--- config.mk ---
export PLATFORM = ihp-sg13g2
export DESIGN_NAME = alu_seq
export DESIGN_NICKNAME = d
export VERILOG_FILES = /design/src/rtl/alu_seq_pkg.sv /design/src/rtl/alu_regfile.sv /design/src/rtl/alu_seq.sv
export SDC_FILE = /design/constraint.sdc
export NUM_CORES = 1
export LEC_CHECK = 0
export BUFFER_PORTS_ARGS = -buffer_cell sg13g2_buf_2
export CAP_MARGIN = 20
export CORE_ASPECT_RATIO = 0.7
export CORE_MARGIN = 24
export CORE_UTILIZATION = 25
export CTS_CLUSTER_DIAMETER = 80
export DETAILED_ROUTE_END_ITERATION = 10
export HOLD_SLACK_MARGIN = 0.1
export PLACE_DENSITY = 0.4
export SYNTH_ARGS = -nofsm -noshare
export SYNTH_HDL_FRONTEND = slang
export SYNTH_SLANG_ARGS = --single-unit
--- constraint.sdc ---
create_clock -name clk -period 1.3 [get_ports clk]
set_input_delay 0.195 -clock clk [delete_from_list [all_inputs] [get_ports clk]]
set_output_delay 0.195 -clock clk [all_outputs]
set_load 0.005 [all_outputs]
--- src/rtl/alu_seq_pkg.sv ---
// alu_seq_pkg: opcodes, sequencer states and command-error helper for alu_seq.
package alu_seq_pkg;
  localparam logic [2:0] OP_ADD  = 3'd0;
  localparam logic [2:0] OP_SUB  = 3'd1;
  localparam logic [2:0] OP_MUL  = 3'd2;
  localparam logic [2:0] OP_DIV  = 3'd3;
  localparam logic [2:0] OP_SHR2 = 3'd4;
  localparam logic [2:0] OP_SHL1 = 3'd5;
  typedef enum logic [1:0] {IDLE, ISSUE, CAPTURE, RESP} state_e;
  // Reserved opcodes (11x) and divide-by-zero are answered without touching the ALU.
  function automatic logic cmd_err(input logic [2:0] op, input logic b_zero);
    return (op == OP_DIV && b_zero) || op[2:1] == 2'b11;
  endfunction
endpackage

--- src/rtl/alu_regfile.sv ---
// alu_regfile: NREG x DW register file, two async read ports, one sync write port, sync clear.
module alu_regfile
  import alu_seq_pkg::*;
#(
  parameter int NREG = 4,
  parameter int DW   = 8
) (
  input  logic                    clk,
  input  logic                    rst_n,
  input  logic                    we_i,
  input  logic [$clog2(NREG)-1:0] waddr_i,
  input  logic [DW-1:0]           wdata_i,
  input  logic [$clog2(NREG)-1:0] ra_addr_i,
  output logic [DW-1:0]           ra_data_o,
  input  logic [$clog2(NREG)-1:0] rb_addr_i,
  output logic [DW-1:0]           rb_data_o
);
  logic [DW-1:0] mem_q [NREG];
  always_ff @(posedge clk) begin
    if (!rst_n) begin
      for (int i = 0; i < NREG; i++) mem_q[i] <= '0;
    end else if (we_i) begin
      mem_q[waddr_i] <= wdata_i;
    end
  end
  assign ra_data_o = mem_q[ra_addr_i];
  assign rb_data_o = mem_q[rb_addr_i];
endmodule

--- src/rtl/alu_seq.sv ---
// alu_seq: command sequencer driving an 8-bit combinational ALU with register-file writeback.
module alu_seq
  import alu_seq_pkg::*;
#(
  parameter int NREG = 4,
  parameter int DW   = 8
) (
  input  logic                    clk,
  input  logic                    rst_n,
  input  logic                    cmd_valid,
  output logic                    cmd_ready,
  input  logic                    cmd_ld,
  input  logic [2:0]              cmd_op,
  input  logic [$clog2(NREG)-1:0] cmd_rd,
  input  logic [$clog2(NREG)-1:0] cmd_ra,
  input  logic [$clog2(NREG)-1:0] cmd_rb,
  input  logic                    cmd_imm_en,
  input  logic [DW-1:0]           cmd_imm,
  output logic                    rsp_valid,
  input  logic                    rsp_ready,
  output logic [DW-1:0]           rsp_data,
  output logic                    rsp_err,
  output logic [DW-1:0]           alu_a,
  output logic [DW-1:0]           alu_b,
  output logic [2:0]              alu_op,
  output logic                    alu_en,
  input  logic [DW-1:0]           alu_f
);
  localparam int AW = $clog2(NREG);
  state_e        state_q, state_d;
  logic          rdy_q;
  logic [DW-1:0] a_q, a_d, b_q, b_d, data_q, data_d;
  logic [2:0]    op_q, op_d;
  logic [AW-1:0] rd_q, rd_d;
  logic          err_q, err_d;
  logic [DW-1:0] ra_val, rb_val, b_sel, wdata;
  logic [AW-1:0] waddr;
  logic          acc, bad, we, cap;
  assign acc   = cmd_valid && rdy_q;
  assign cap   = state_q == CAPTURE;
  assign b_sel = cmd_imm_en ? cmd_imm : rb_val;
  assign bad   = !cmd_ld && cmd_err(cmd_op, b_sel == '0);
  // Loads write at accept; ALU results write at the end of CAPTURE.
  assign we    = (acc && cmd_ld) || cap;
  assign waddr = cap ? rd_q : cmd_rd;
  assign wdata = cap ? alu_f : cmd_imm;
  alu_regfile #(.NREG(NREG), .DW(DW)) u_rf (
    .clk      (clk),
    .rst_n    (rst_n),
    .we_i     (we),
    .waddr_i  (waddr),
    .wdata_i  (wdata),
    .ra_addr_i(cmd_ra),
    .ra_data_o(ra_val),
    .rb_addr_i(cmd_rb),
    .rb_data_o(rb_val)
  );
  always_ff @(posedge clk) begin
    if (!rst_n) begin
      state_q <= IDLE;
      rdy_q   <= 1'b0;
      a_q     <= '0;
      b_q     <= '0;
      op_q    <= '0;
      rd_q    <= '0;
      data_q  <= '0;
      err_q   <= 1'b0;
    end else begin
      state_q <= state_d;
      rdy_q   <= state_d == IDLE;
      a_q     <= a_d;
      b_q     <= b_d;
      op_q    <= op_d;
      rd_q    <= rd_d;
      data_q  <= data_d;
      err_q   <= err_d;
    end
  end
  always_comb begin
    state_d = state_q == IDLE    ? (acc ? ((cmd_ld || bad) ? RESP : ISSUE) : IDLE) :
              state_q == ISSUE   ? CAPTURE :
              state_q == CAPTURE ? RESP :
              (rsp_ready ? IDLE : RESP);
    a_d    = acc ? ra_val : a_q;
    b_d    = acc ? b_sel : b_q;
    op_d   = acc ? cmd_op : op_q;
    rd_d   = acc ? cmd_rd : rd_q;
    data_d = acc ? (cmd_ld ? cmd_imm : '0) : cap ? alu_f : data_q;
    err_d  = acc ? bad : cap ? 1'b0 : err_q;
  end
  always_comb begin
    cmd_ready = rdy_q;
    rsp_valid = state_q == RESP;
    rsp_data  = data_q;
    rsp_err   = err_q;
    alu_en    = state_q == ISSUE || cap;
    alu_a     = a_q;
    alu_b     = b_q;
    alu_op    = op_q;
  end
endmodule

* Word-level counts from Yosys, hierarchy flattened
Memories as Yosys holds them, arrays and structs flattened. A register that Yosys moved wholly into a read port is not among the register bits.
Cells that the tools add are included.
** Storage, ports and cells
- Register bits :: 25
- RAM bits :: 32
- Input bits :: 31
- Output and inout port bits :: 31
- Word-level logic and storage cells :: 49
- Memories :: 1
** Memory list
- u_rf.mem_q :: words 4, width 8, rd ports 2, clocked after memory_dff 1, write ports 4, line alu_regfile.sv:18 : logic [DW-1:0] mem_q [NREG];
** Operators by class
- Equality and inequality tests :: 5
- Mux-type cells :: 21
- Reduce and logical (&&, ||, !) cells :: 15
** Operator list (count)
- $mux W8 :: 6
- $mux W2 :: 8
- $logic_not A8 Y1 :: 1
- $reduce_or A8 Y1 :: 1
- $mux W1 :: 7
- $eq A2 B2 Y1 const B :: 3
- $logic_and A1 B1 Y1 :: 4
- $logic_not A2 Y1 :: 2
- $logic_or A1 B1 Y1 :: 4
- $eq A3 B2 Y1 const B :: 1
- $eq A2 B1 Y1 const B :: 1
- $logic_not A1 Y1 :: 2
- $reduce_bool A2 Y1 :: 1

* Logic depth before layout (Yosys ltp)
Gate-level depths: netlist of run 1.
An unclocked memory read counts as a cell.
- Word-level depth :: 11
- Gate-level depth with buffers :: 8
- Depth with buffers taken out :: 6

* Modules after synthesis
From an unflattened synthesis of run 1, not the netlist that was laid out.
** Unflattened totals
- Cells, all modules :: 343
- Area, all modules :: 6553.6 sq um
** Modules (own cells, without submodules)
- alu_seq :: instances 1, cells an instance 194, area each 3284.0 sq um, seq. area each 1616.6 sq um
- alu_regfile :: instances 1, cells an instance 149, area each 3269.5 sq um, seq. area each 1567.6 sq um

* Worst setup path before layout of run 1
Ideal clock, no wire load.
- Path type :: reg-to-reg
- Start point :: register state_q[0]
- End point :: memory u_rf.mem_q[3][6]
- Data arrival time :: 1.080 ns
- Slack :: 0.095 ns
- Cell stages (with the launch flop) :: 8
- Buffers on the path :: 2
- Period minus slack after synthesis :: 1.205 ns
- Path through :: dfrbpq_1 > nand2b_1 > buf_8 > nand4_1 > o21ai_1 > buf_8 > nor2b_1 > nor3_2
** RTL lines
- start: declaration :: line alu_seq.sv:30 : state_e state_q, state_d;
- start signal: assignment :: line alu_seq.sv:69 : state_q <= state_d;
- end: declaration :: line alu_regfile.sv:18

==> out/qor.yml, run 1 <==
ff2ff_setup_slack_ns: -0.008
synth_area_leaders: "dfrbpq_1, nand2_1, o21ai_1, mux4_1, a21oi_1"
clkSlewWorstSetupHoldPaths_ns: 0.03
areaGrowthSynthToFinish_pct: 36.5
maxCapViolCount: 0
hpwl_mm: 14.3
power.leakage_nw: 1080
fin_ws_ns: -0.00763
fp.dieW_um: 243
cts-root-buf: "buf_8"
crit_arrival_ns: 1.46
violations: "max-fanout violations, negative setup slack"
cts_tree: "done"
syn_area_per_cell_sq_um: 16.8
worst-setup-path-type: "flop to flop"
yosysMostFrequentCell: "dfrbpq_1"
core_region_area_sq_um: 25700
routed_via_density: 5.37
syn_area_sq_um: 6630
grt-ovfl-total: 0
dieArea_sq_um: 44700
status: "complete, but fails checks"
synthCells: 394
critPathBufInv: 1
drt-initial-drc-count: 134
synth.distinct_cells: 35
dpl-instance-area_sq_um: 8050
clock.fmax_mhz: 765
vias: 3356
slowest_delay_ns: 0.19
reg2reg_to: "state_q[1]"
clkLatencyLatePin_ns: 0.29
grt_use_total_pct: 5.37
hp-start: "cmd_imm[4]"
grt_first_pass_wirelength_mm: 26.6
dr.pass1.iters: 4
clock-sinks: 65
antenna_cells: 0
drv_fanout: 1
chipHeight_um: 184
routedWlPerCell_um: 27.6
cp_top_family: "simple AND/OR/NAND/NOR gates"
numCtsBuffers: 17
required_ns: 1.45
netlist.area_leader.share_pct: 48.0
cts_max_level: 4
clockBufferDepth: 2
antenna_found_initial: 0
ys_ff_latch: 65
nWellTaps: 0
drt-total-wl_mm: 17.3
num_rows: 35
crit_path_top_delay_cell: "dfrbpq_1"
place.gp.congestion: 0.514
grt_pass1_vias: 3731
endpoint_kind: "flop"
slew_headroom_pct: 91.0
setup_tns_ns: -0.00763
path_max_fanout: 2
finalMaxSlewViolations: 0
period_needed_ns: 1.31
reg2reg_from: "u_rf.mem_q[1][3]"
rsz0062_at_grt: "true"
stdcell_area_sq_um: 9050
io_buffers: 61
drive_gt1_share_pct: 19.0
worstSetupStartpointType: "flop"
power_density_nw_per_um2: 701
initial_utilization_pct: 25.8
peakVddDrop_mv: 13.4
period_share_pct: 101
utilization_pct: 35.2
synth_seq_area_share_pct: 48.0
drc: 0
holdPathEnd: "rsp_data[4]"
clock_skew_ns: 0.00796
netlist_top_cells_count: "dfrbpq_1, nand2_1, o21ai_1, a21oi_1, nor3_1"
hold_class: "input port to flop"
synthFlopType: "dfrbpq_1"
grt_max_degree: 17
synth_top_cell_by_area: "dfrbpq_1"
r2r.worst_path.cells: 7
hold_path_depth: 3
finalHoldViolations: 0
yosys_warnings: 1
crit_chain: "mux2_2 > o21ai_1 > nand2b_1 > and4_1 > nand4_1 > buf_4 > a221oi_1"
drtAntennaViolNets: 0
nets: 643
worst_pin_slew_ns: 0.225
io_pins: 62
setup_viol: 1
## worst register-to-register path, stage by stage (launching register included)
cell      delay (ns)
dfrbpq_1        0.19
mux2_2          0.14
o21ai_1         0.14
nand2b_1        0.11
and4_1          0.16
nand4_1         0.18
buf_4           0.13
a221oi_1        0.11
## registers in the layout, summed over array words and instances (netlist names)
register / count
state_q: 2
u_rf.mem_q: 32
rsp_data: 8
rsp_err: 1
alu_op: 3
alu_b: 8
alu_a: 8
rd_q: 2
cmd_ready: 1
## through the flow
| stage | power (mW) | cells | hold slack, ns | setup slack, ns |
|---|---|---|---|---|
| detailed placement | 3.69 | 584 | 0.290 | -0.323 |
| global route | 6.61 | 625 | 0.112 | -0.152 |
| global placement | 3.69 | 584 | 0.287 | -0.235 |
| floorplan | 3.41 | 458 | 0.276 | 0.0946 |
| finish | 6.34 | 625 | 0.116 | -0.00763 |
| CTS | 6.42 | 623 | 0.107 | -0.0482 |
## kinds of logic (layout without fill, tap and decap cells)
kind of cell,count (synthesis),count (layout),share of synthesized area (%)
muxes,21,21,8.62
and+or+nand+nor,171,171,22.0
other,1,65,0.109
buffers and inverters,46,213,7.47
DFF,65,65,48.0
AOI/OAI and AO/OA,89,89,13.6
xor gates and xnor gates,1,1,0.219
## cell usage in the layout (no fill, tap or decap), types with 2 or more instances in the layout
master	n
nand2b_1	15
a21oi_1	30
nor2b_2	2
buf_1	74
dfrbpq_1	64
buf_4	6
nand4_1	6
nor3_1	23
or2_1	2
tiehi	65
a221oi_1	11
nor3_2	3
o21ai_1	38
inv_1	31
nand3_1	18
mux2_1	6
nor2b_1	9
and2_1	12
buf_16	16
buf_2	74
a21o_1	8
nor2_1	24
dlygate4sd3_1	5
mux4_1	9
buf_8	6
mux2_2	6
nand2_1	50
## layer usage
layer	up-vias	track usage [%]	wire length, um
Metal5	-	0	0
Metal3	34	9.96	8810
Metal1	1826	-	-
Metal2	1496	11.7	8350
Metal4	0	0	115
## how the worst max path moves through the flow
stage | start | to | slack, ns | cells past startpoint
after CTS | u_rf.mem_q[1][0] | state_q[1] | -0.05 | 8
after floorplan | state_q[0] | u_rf.mem_q[3][6] | 0.09 | 7
after global placement | cmd_rb[0] | state_q[1] | -0.23 | 9
after detailed placement | cmd_rb[0] | state_q[1] | -0.32 | 10
after global routing | u_rf.mem_q[1][0] | state_q[1] | -0.15 | 8
final | u_rf.mem_q[1][3] | state_q[1] | -0.008 | 7
## area by class of cell
class | instances | area [sq um]
fillers | 1723 | 16700
flip-flops and latches | 65 | 3190
multi-input cells | 282 | 2970
repair buffers | 164 | 1500
clock buffers | 17 | 749
tie cells | 65 | 472
inverters | 17 | 94.3
clock inverters | 15 | 81.6
## power by group
group / internal (mW) / switching (mW)
registers: 2.89 / 0.0507
logic: 0.336 / 0.404
clock network: 1.87 / 0.789
## timing repair
item | CTS | global route
endpoints found under the setup margin | 2 | 18
setup buffers | 2 | 2
gates resized for setup | 1 | 11
gates cloned | 0 | 0
pin swaps | 5 | 2
hold buffers | 5 | 0
endpoints found under the hold margin | 6 | 0
Note: power is estimated with default switching activity, not from simulation.
==> inputs of run 2 (changes only) <==
Settings changed: CORE_UTILIZATION 25 to 40, PLACE_DENSITY 0.4 to 0.6.
==> run 2 against run 1 <==
Effect of this change:
- the run ends with max-fanout violations unresolved
- count of clock-buffer cells in the layout unchanged
- die area decreased by 30%
- non-clock buffer count decreased by 6
- first-iteration DRC count increased by 48%
- clock skew decreased by 0.0045 ns
- register-to-register slack improved by 0.03 ns
- global-route usage increased by 1.5 points
- critical path depth unchanged
==> out/qor.yml, run 2 (same netlist as run 1, synthesis figures left out) <==
status: "complete, but fails checks"
violations: "max-fanout violations"
hpwl_mm: 12.8  # -11%
grt_max_degree: 17  # unchanged
grt_use_total_pct: 6.87  # +1.5 points
grt_first_pass_wirelength_mm: 24.4  # -8.4%
clock.fmax_mhz: 784  # +2.5%
place.gp.congestion: 0.506  # -1.6%
stdcell_area_sq_um: 8960  # -1.0%
regMostFlops: "u_rf.mem_q"
areaGrowthSynthToFinish_pct: 35.1
hold_class: "input port to flop"
combPwrFrac_pct: 11.3  # -0.4 points
cts-root-buf: "buf_8"
drt-initial-drc-count: 198  # +48%
drive_gt1_share_pct: 18.7  # -0.30 points
grt-ovfl-total: 0  # unchanged
drc: 0  # unchanged
clock-sinks: 65  # unchanged
setup_viol: 0  # -1
nets: 637  # -0.93%
power_density_nw_per_um2: 704  # +0.52%
cell_internal_pwr_mw: 5.09  # -0.11%
drv_fanout: 1  # unchanged
netSwitchingFraction_pct: 19.3  # -0.29 points
num_rows: 27  # -23%
crit_arrival_ns: 1.43  # -0.03 ns
grt_pass1_vias: 3631  # -2.7%
drtAntennaViolNets: 0  # unchanged
required_ns: 1.45  # about the same
worstSetupStartpointType: "flop"
period_share_pct: 98.1  # -2.5 points
path_max_fanout: 3  # +1
io_buffers: 61  # unchanged
nWellTaps: 0  # unchanged
chipHeight_um: 156  # -15%
fp.dieW_um: 202  # -17%
period_needed_ns: 1.28  # -0.0319 ns
maxCapViolCount: 0  # unchanged
dpl-instance-area_sq_um: 7890  # -2.0%
io_pins: 62  # unchanged
multi_input_area_sq_um: 2970  # about the same
clkLatencyLatePin_ns: 0.30  # about the same
routed_via_density: 5.41  # +0.76%
seqCellArea_sq_um: 3200  # +0.34%
power.leakage_nw: 469  # -57%
whs_ns: 0.115  # -0.00144 ns
finalMaxSlewViolations: 0  # unchanged
fill_cells: 892  # -48%
switchingPower_mw: 1.22  # -2.0%
finalHoldViolations: 0  # unchanged
final_cell_mix: "buf_1, buf_2, tiehi"
vias: 3349  # -0.21%
worst_pin_slew_ns: 0.220  # -0.00525 ns
utilization_pct: 57.1  # +22 points
core_region_area_sq_um: 15700  # -39%
initial_utilization_pct: 42.3  # +17 points
slew_headroom_pct: 91.2  # +0.21 points
numCtsBuffers: 17  # unchanged
cts_tree: "done"
clockPowerShare_pct: 41.9  # about the same
antenna_cells: 0  # unchanged
drt-total-wl_mm: 15.6  # -9.9%
clkSlewWorstSetupHoldPaths_ns: 0.03  # about the same
power_frac_seq_pct: 46.8  # +0.5 points
largest_register_ffs: 32  # unchanged
setup_tns_ns: 0  # +0.00763 ns
dr.pass1.iters: 4  # unchanged
clock_skew_ns: 0.00347  # -0.00448 ns
rsz0062_at_grt: "true"
dieArea_sq_um: 31400  # -30%
routedWlPerCell_um: 25.1  # -9.0%
cts_max_level: 4  # unchanged
peakVddDrop_mv: 14.3  # +6.6%
p_total_mw: 6.31  # -0.49%
endpoint_kind: "flop"
worst-setup-path-type: "flop to flop"
final_common_cell: "buf_1"
antenna_found_initial: 0  # unchanged
clockBufferDepth: 2  # unchanged
==> run 2: cell types whose count changed in the layout (fill, tap and decap cells not counted), moves of 2 or more <==
cell,change
dfrbpq_1,-6
buf_2,-2
buf_8,-2
buf_4,-4
dfrbpq_2,+6
==> run 2: through the flow <==
| step | std cells | setup slack [ns] |
|---|---|---|
| finish | 619 | 0.0243 |
| global route | 619 | -0.0260 |
| CTS | 608 | 0.00504 |
| detailed placement | 570 | -0.208 |
| global placement | 570 | -0.101 |
| floorplan | 458 | 0.0946 |
==> run 2: critical path, cell delays in order (launching register included) <==
cell and delay [ns]:
dfrbpq_1 0.19, mux2_2 0.14, o21ai_1 0.19, nand4_1 0.18, nand2_1 0.08, nand4_1 0.12
buf_2 0.11, a221oi_1 0.13
==> run 2: final cells by class <==
type	count	area share, %
Clock buffer	17	8.37
Clock inverter	15	0.911
Inverter	17	1.05
Multi-Input combinational cell	282	33.1
Sequential cell	65	35.7
Tie cell	65	5.27
Timing Repair Buffer	158	15.6
==> run 2: power by group through the flow <==
| stage | Combinational (mW) | Sequential, mW | Clock, mW |
|---|---|---|---|
| detailed placement | 0.685 | 2.97 | 0 |
| CTS | 0.698 | 2.95 | 2.69 |
| finish | 0.714 | 2.95 | 2.65 |
| floorplan | 0.451 | 2.96 | 0 |
| global placement | 0.679 | 2.97 | 0 |
| global route | 0.795 | 2.96 | 2.79 |
==> run 2: repair_timing <==
item                                   in CTS  in global routing
setup buffers                               0                 11
setup endpoints to repair                   0                 33
resized for setup                           0                 17
hold buffers                                6                  0
endpoints found under the hold margin       7                  0
==> run 2: metal layers <==
metal	vias up	global-route usage, %	wire (um)
Metal3	41	12.4	7790
Metal2	1497	15.5	7550
Metal1	1811	-	-
Metal4	0	0	229
Metal5	-	0	0
==> run 2: final timing paths <==
path                    start           to  slack [ns]  cells after the start
max          u_rf.mem_q[1][4]   state_q[1]        0.02                      7
min                cmd_imm[1]  rsp_data[1]        0.12                      3
max reg2reg  u_rf.mem_q[1][4]   state_q[1]        0.02                      7
min reg2reg          alu_a[4]     alu_a[4]        0.29                      2
